==> src/rtl/dcache_pkg.sv <==
// Shared types and byte-lane helpers for the direct-mapped write-through data cache.
// Lanes are big-endian: offset k selects word bits [31-8k -: 8].
package dcache_pkg;

  typedef enum logic [1:0] {
    IDLE  = 2'd0,
    FILL  = 2'd1,
    WRITE = 2'd2
  } state_t;

  localparam int WORD_W      = 32;
  localparam int LANE_W      = 8;
  localparam int OFFSET_BITS = 2;

  function automatic logic [WORD_W-1:0] lane_select(input logic [WORD_W-1:0] word,
                                                    input logic [1:0]        offset);
    logic [LANE_W-1:0] lane;
    case (offset)
      2'd0:    lane = word[31:24];
      2'd1:    lane = word[23:16];
      2'd2:    lane = word[15:8];
      default: lane = word[7:0];
    endcase
    return {{(WORD_W-LANE_W){1'b0}}, lane};
  endfunction

  function automatic logic [WORD_W-1:0] lane_merge(input logic [WORD_W-1:0] word,
                                                   input logic [LANE_W-1:0] lane,
                                                   input logic [1:0]        offset);
    logic [WORD_W-1:0] merged;
    merged = word;
    case (offset)
      2'd0:    merged[31:24] = lane;
      2'd1:    merged[23:16] = lane;
      2'd2:    merged[15:8]  = lane;
      default: merged[7:0]   = lane;
    endcase
    return merged;
  endfunction

endpackage

==> src/rtl/dcache_array.sv <==
// Line storage: async-cleared valid bits, unreset tag/data, one combinational read port
// and one synchronous write port (full word + tag + valid, or a single byte lane).
module dcache_array
  import dcache_pkg::*;
#(
  parameter int CACHE_SIZE = 64,
  parameter int INDEX_BITS = 6,
  parameter int TAG_BITS   = 24,
  parameter int DATA_WIDTH = 32,
  parameter int BYTE_WIDTH = 8
) (
  input  logic                  clk,
  input  logic                  rst_n,
  input  logic [INDEX_BITS-1:0] rd_index,
  output logic                  rd_valid,
  output logic [TAG_BITS-1:0]   rd_tag,
  output logic [DATA_WIDTH-1:0] rd_data,
  input  logic                  wr_word_en,
  input  logic                  wr_lane_en,
  input  logic [INDEX_BITS-1:0] wr_index,
  input  logic [TAG_BITS-1:0]   wr_tag,
  input  logic [DATA_WIDTH-1:0] wr_data,
  input  logic [1:0]            wr_offset,
  input  logic [BYTE_WIDTH-1:0] wr_lane
);

  logic [CACHE_SIZE-1:0] valid_q;
  logic [TAG_BITS-1:0]   tag_q  [CACHE_SIZE];
  logic [DATA_WIDTH-1:0] data_q [CACHE_SIZE];

  always_ff @(posedge clk or negedge rst_n) begin
    if (!rst_n) begin
      valid_q <= '0;
    end else if (wr_word_en) begin
      valid_q[wr_index] <= 1'b1;
    end
  end

  // A lane write only ever happens on a hit, so tag and valid are already correct.
  always_ff @(posedge clk) begin
    if (wr_word_en) begin
      tag_q[wr_index]  <= wr_tag;
      data_q[wr_index] <= wr_data;
    end else if (wr_lane_en) begin
      data_q[wr_index] <= lane_merge(data_q[wr_index], wr_lane, wr_offset);
    end
  end

  assign rd_valid = valid_q[rd_index];
  assign rd_tag   = tag_q[rd_index];
  assign rd_data  = data_q[rd_index];

endmodule

==> src/rtl/dcache_ctrl.sv <==
// Direct-mapped write-through no-write-allocate data cache, one word per line.
// Read hits return in the request cycle; misses and all stores stall until mem_ready.
module dcache_ctrl
  import dcache_pkg::*;
#(
  parameter int ADDRESS_WIDTH = 32,
  parameter int DATA_WIDTH    = 32,
  parameter int BYTE_WIDTH    = 8,
  parameter int CACHE_SIZE    = 64
) (
  input  logic                     clk,
  input  logic                     rst_n,
  input  logic                     cpu_req,
  input  logic                     cpu_we,
  input  logic                     cpu_byte_op,
  input  logic [ADDRESS_WIDTH-1:0] cpu_addr,
  input  logic [DATA_WIDTH-1:0]    cpu_wdata,
  output logic [DATA_WIDTH-1:0]    cpu_rdata,
  output logic                     cpu_stall,
  output logic                     mem_req,
  output logic                     mem_we,
  output logic                     mem_byte_op,
  output logic [ADDRESS_WIDTH-1:0] mem_addr,
  output logic [DATA_WIDTH-1:0]    mem_wdata,
  input  logic [DATA_WIDTH-1:0]    mem_rdata,
  input  logic                     mem_ready
);

  localparam int INDEX_BITS = $clog2(CACHE_SIZE);
  localparam int TAG_BITS   = ADDRESS_WIDTH - INDEX_BITS - OFFSET_BITS;

  state_t                   state;
  logic                     req_we;
  logic                     req_byte_op;
  logic [ADDRESS_WIDTH-1:0] req_addr;
  logic [DATA_WIDTH-1:0]    req_wdata;

  logic [ADDRESS_WIDTH-1:0] look_addr;
  logic [INDEX_BITS-1:0]    look_index;
  logic [TAG_BITS-1:0]      look_tag;
  logic                     line_valid;
  logic [TAG_BITS-1:0]      line_tag;
  logic [DATA_WIDTH-1:0]    line_data;
  logic                     hit;
  logic                     idle_start;
  logic                     busy;
  logic                     wr_word_en;
  logic                     wr_lane_en;
  logic [DATA_WIDTH-1:0]    wr_data;

  // While busy the CPU inputs are held, but the captured request is authoritative.
  assign look_addr  = (state == IDLE) ? cpu_addr : req_addr;
  assign look_index = look_addr[INDEX_BITS+OFFSET_BITS-1:OFFSET_BITS];
  assign look_tag   = look_addr[ADDRESS_WIDTH-1:INDEX_BITS+OFFSET_BITS];
  assign hit        = line_valid && (line_tag == look_tag);
  assign idle_start = (state == IDLE) && cpu_req && (cpu_we || !hit);
  assign busy       = (state == FILL) || (state == WRITE);

  always_ff @(posedge clk or negedge rst_n) begin
    if (!rst_n) begin
      state       <= IDLE;
      req_we      <= 1'b0;
      req_byte_op <= 1'b0;
      req_addr    <= '0;
      req_wdata   <= '0;
    end else begin
      case (state)
        IDLE: begin
          if (idle_start) begin
            req_we      <= cpu_we;
            req_byte_op <= cpu_byte_op;
            req_addr    <= cpu_addr;
            req_wdata   <= cpu_wdata;
            state       <= cpu_we ? WRITE : FILL;
          end
        end
        FILL, WRITE: begin
          if (mem_ready) state <= IDLE;
        end
        default: state <= IDLE;
      endcase
    end
  end

  assign wr_word_en = mem_ready && ((state == FILL) ||
                                    ((state == WRITE) && hit && !req_byte_op));
  assign wr_lane_en = mem_ready && (state == WRITE) && hit && req_byte_op;
  assign wr_data    = (state == FILL) ? mem_rdata : req_wdata;

  dcache_array #(
    .CACHE_SIZE (CACHE_SIZE),
    .INDEX_BITS (INDEX_BITS),
    .TAG_BITS   (TAG_BITS),
    .DATA_WIDTH (DATA_WIDTH),
    .BYTE_WIDTH (BYTE_WIDTH)
  ) u_array (
    .clk        (clk),
    .rst_n      (rst_n),
    .rd_index   (look_index),
    .rd_valid   (line_valid),
    .rd_tag     (line_tag),
    .rd_data    (line_data),
    .wr_word_en (wr_word_en),
    .wr_lane_en (wr_lane_en),
    .wr_index   (look_index),
    .wr_tag     (look_tag),
    .wr_data    (wr_data),
    .wr_offset  (req_addr[1:0]),
    .wr_lane    (req_wdata[BYTE_WIDTH-1:0])
  );

  always_comb begin
    mem_req     = 1'b0;
    mem_we      = 1'b0;
    mem_byte_op = 1'b0;
    mem_addr    = '0;
    mem_wdata   = '0;
    case (state)
      FILL: begin
        mem_req  = 1'b1;
        mem_addr = {req_addr[ADDRESS_WIDTH-1:OFFSET_BITS], {OFFSET_BITS{1'b0}}};
      end
      WRITE: begin
        mem_req     = 1'b1;
        mem_we      = req_we;
        mem_byte_op = req_byte_op;
        mem_addr    = req_addr;
        mem_wdata   = req_wdata;
      end
      default: ;
    endcase
  end

  // CPU-facing outputs are forced quiet while reset is held, even with cpu_req high.
  assign cpu_stall = rst_n && (idle_start || (busy && !mem_ready));

  always_comb begin
    cpu_rdata = '0;
    if (rst_n) begin
      if ((state == IDLE) && cpu_req && !cpu_we && hit) begin
        cpu_rdata = cpu_byte_op ? lane_select(line_data, cpu_addr[1:0]) : line_data;
      end else if ((state == FILL) && mem_ready) begin
        cpu_rdata = req_byte_op ? lane_select(mem_rdata, req_addr[1:0]) : mem_rdata;
      end
    end
  end

endmodule

==> config.mk <==
export PLATFORM = asap7
export DESIGN_NAME = dcache_ctrl
export DESIGN_NICKNAME = d
export VERILOG_FILES = /design/src/rtl/dcache_pkg.sv /design/src/rtl/dcache_array.sv /design/src/rtl/dcache_ctrl.sv
export SDC_FILE = /design/constraint.sdc
export NUM_CORES = 2
export LEC_CHECK = 0
export BUFFER_PORTS_ARGS = -buffer_cell BUFx4_ASAP7_75t_R
export CORE_MARGIN = 2.5
export CORE_UTILIZATION = 45
export CORNER = TC
export CTS_BUF_LIST = BUFx16f_ASAP7_75t_R
export DETAILED_ROUTE_END_ITERATION = 8
export PLACE_DENSITY = 0.7
export SLEW_MARGIN = 10
export SYNTH_ARGS = -nofsm -noshare
export SYNTH_HDL_FRONTEND = slang
export SYNTH_SLANG_ARGS = --single-unit
==> constraint.sdc <==
# times in ps, capacitances in fF
create_clock -name clk -period 1040 [get_ports clk]
set_clock_uncertainty 15 [all_clocks]
set_input_delay 208 -clock clk [delete_from_list [all_inputs] [get_ports clk]]
set_output_delay 208 -clock clk [all_outputs]
set_load 2 [all_outputs]
==> flow_summary.toml <==
[sta]
setup_violations = 33
fin_crit_ps = 1110
final_max_slew_viol_count = 0
max_slew_margin_pct = 5.52
max_clock_freq_ghz = 0.901
hold_viol = 0
fin_ws_ps = -69.8
rsz0062_at_grt = "true"
tightest_slew_ps = 302
fin_crit_sh_pct = 107

[floorplan]
core_um2 = 5690
initial_core_util_pct = 45.2
fp.dieArea_um2 = 6500
ios = 202
rows = 279
fp.dieW_um = 80.6
die_h_um = 80.6

[place]
place_area_um2 = 2620
dpl.hpwl_um = 59000
portBuffers = 201
place_congestion = 0.654
dp_slack_ps = -45.5

[clocking]
htree_levels = 4
cts_buffer_depth = 4
root_buffer = "BUFx16f"
hold_buffers = 0
cts_buffers = 194
tritoncts = "done"
cts.sinks = 3716
clkTransAtPathRegs_ps = 30
insertion_delay_ps = 136

[detailed_routing]
drt_wl_total_um = 89300
avgRoutedWirePerCell_um = 4.41
drc = 0
vias = 207000
drt_iter0_markers = 5830
vias_per_cell = 10.2
drt_pass1_iterations = 6
ant_nets = 0

[global_routing]
groute.layer.m2.usage_pct = 33.7
grt_use_m4_pct = 6.24
grt_usage_pct = 15.5
grt_max_degree = 127
busiest_layer = "M2"
grt_pass1_vias = 170000
grt_pass1_wl_um = 121000
grt_remaining_overflow = 0
gr-usage-m3_pct = 30.7

[critical_path]
crit_top_cell = "BUFx3"
cp.depth = 20
timing.rr.start = "state[0]$_DFFE_PN0P_"
cp_top_family = "simple AND/OR/NAND/NOR gates"
r2r_slack_ps = 70
rr_endpoint = "u_array.data_q[22][1]$_DFFE_PP_"
path_class = "reg -> out"
crit_slowest_cell = "DFFASRHQNx1"
cp-end-kind = "output pin"
cp-start-kind = "register"
arrival_ps = 887
ff2ff_path_depth = 23
critPathMaxStageDelay_ps = 75
worstPathRequired_ps = 817
cp_max_fo = 32
cp_cell_sequence = "BUFx3 > AND2x4 > OR3x2 > BUFx10 > AO21x2 > BUFx3 > BUFx3 > BUFx3 > OA22x2 > AO31x2 > AND4x1 > NAND3x1 > AND4x1 > AND2x2 > AND3x4 > AND5x2 > BUFx6f > OA211x2 > OA21x2 > BUFx6f"
cp_num_buf_inv = 7

[logic_synthesis]
synthDistinctLibCells = 49
yosys_warnings = 1
synthCells = 19300
synthFlopType = "DFFHQNx1"
syn_area_per_cell_um2 = 0.133
synthArstFlopShare_pct = 3.55
syn-cell-area_um2 = 2570
yosysSeqAreaShare_pct = 42.6
synth_seq_cells = 3716

[final_layout]
antenna_cells = 0
design_area_um2 = 2710
nets = 19200
fin_util_pct = 47.7
area_growth_pct = 5.48
drive_gt1_share_pct = 25.7
fillCellCount = 26900

[pwr]
powerDensity_nw_per_um2 = 5300
p_int_uw = 9440
clock_power_share_pct = 21.0
vdd_ir_drop_max_mv = 3.24
leakage_uw = 2.72
pwr-share-comb_pct = 36.7
sw_frac_of_total_pct = 34.4
seqPwrFrac_pct = 42.3
switching_power_uw = 4940

[min_path]
hp-start = "u_array.tag_q[38][17]$_DFFE_PP_"
hold_path_end = "u_array.tag_q[38][17]$_DFFE_PP_"
min_path_type = "reg -> reg"
hold_depth = 1

[flow_run]
drv_cap = 0

[status]
violations = "negative setup slack"
outcome = "finished, violations left"
[power groups by stage]
| stage | sequential (µW) | clock [µW] | combinational (µW) |
|---|---|---|---|
| global placement | 6240 | 0 | 5070 |
| detailed placement | 6240 | 0 | 5100 |
| CTS | 6090 | 2980 | 5150 |
| floorplan | 6180 | 0 | 3940 |
| finish | 6080 | 3020 | 5280 |
| global route | 6110 | 3090 | 5370 |
[routing by layer]
layer  vias up  wire (µm)  part of all wire [%]
M1       68400          -                     -
M2      114000      26300                    29
M3       21900      41600                    47
M4        2452      16000                    18
M5         155       5120                   5.7
M6          30        209                  0.23
M7           -         97                  0.11
[worst reg2reg max path, stage delays in order (launching register included)]
cell	delay (ps)
DFFASRHQNx1	75
BUFx3	30
AO21x2	29
BUFx6f	23
NAND2x2	44
BUFx3	32
BUFx2	28
BUFx4f	38
AOI221x1	27
OR4x1	54
AO22x1	48
OR4x1	59
OAI22x1	20
OR5x1	43
NOR3x2	28
BUFx3	29
BUFx6f	17
BUFx3	23
AO32x2	49
BUFx3	45
BUFx6f	50
BUFx24	36
NAND2x1	70
OA21x2	38
[cells in the mapped netlist (266+ instances only)]
library cell	n	area [µm²]
AND3x1	1247	109
AND4x1	734	74.9
AO21x1	2733	239
AO32x1	442	51.6
AOI21x1	1621	189
AOI22x1	441	64.3
BUFx2	1989	145
DFFHQNx1	3584	1050
INVx1	1831	80.1
NAND2x1	266	23.3
OA21x2	1937	198
OA22x2	267	38.9
[repair_timing]
action	CTS	global route
endpoints found under the setup margin	33	33
endpoints found under the hold margin	0	0
setup buffers	31	19
resized for setup	131	25
cloned	8	4
pin swaps	18	24
[metrics by stage]
step	hold slack, ps	power [µW]	setup TNS (ps)	cells
2_1_floorplan	35.2	10100	0	19500
3_3_place_gp	36.6	11300	-1519	19800
3_5_place_dp	36.8	11300	-1409	19800
4_1_cts	36.8	14200	-1583	20200
5_1_grt	37.2	14600	-2011	20200
6_report	36.5	14400	-2118	20200
[worst max-delay path by stage]
stage,start,to
final,state[0]$_DFFE_PN0P_,cpu_rdata[7]
after global routing,state[0]$_DFFE_PN0P_,cpu_rdata[6]
after CTS,state[0]$_DFFE_PN0P_,cpu_rdata[7]
after detailed placement,cpu_addr[2],cpu_rdata[12]
after global placement,cpu_addr[2],cpu_rdata[7]
after floorplan,cpu_addr[4],cpu_rdata[11]
[cell type report]
class | count | area (µm²) | share of cell area, %
repair buffers | 1717 | 197 | 7.27
clock buffers | 210 | 67.4 | 2.48
clock inverters | 143 | 11.6 | 0.428
tie cells | 132 | 5.77 | 0.213
multi-input cells | 11500 | 1230 | 45.2
well taps | 979 | 28.5 | 1.05
inverters | 1832 | 80.1 | 2.95
flip-flops and latches | 3716 | 1100 | 40.4
[state kept, by name, indices dropped and copies added, names as in the netlist]
signal           cells
req_we               1
req_addr            32
u_array.data_q    2048
u_array.tag_q     1536
state                2
req_byte_op          1
req_wdata           32
u_array.valid_q     64
[cells by family after synthesis]
group / Yosys count / synth area share [%]
buffers and inverters: 4100 / 9.77
other: 1 / 0.00170
AND/OR/NAND/NOR: 3178 / 11.7
flip-flops: 3716 / 42.6
XOR/XNOR: 14 / 0.0873
AO/OA/AOI/OAI: 8317 / 35.9
[placed cells by master (no fill, tap or decap), types with 36 or more instances in the layout]
cell type,netlist,routed
AO21x1,2733,2705
NOR2x1,169,169
TIEHIx1,1,132
AOI22x1,441,441
BUFx4,2,171
DFFHQNx1,3584,3584
BUFx3,235,860
INVx2,1,70
AND2x2,221,219
AO22x1,77,67
OR2x2,75,74
OA211x2,86,86
AO221x1,101,101
OAI22x1,145,145
AOI211x1,48,48
NAND3x1,85,85
AND4x1,734,730
OA21x2,1937,1937
BUFx10,0,36
OR4x1,185,183
BUFx6f,17,614
AOI221x1,154,154
NAND2x1,266,265
OA222x2,192,192
BUFx16f,0,211
INVx1,1831,1862
OR3x1,120,118
AO32x1,442,441
AOI21x1,1621,1621
OA22x2,267,267
AND3x1,1247,1245
DFFASRHQNx1,132,132
AND5x1,54,53
(Power assumes the default switching activity.)
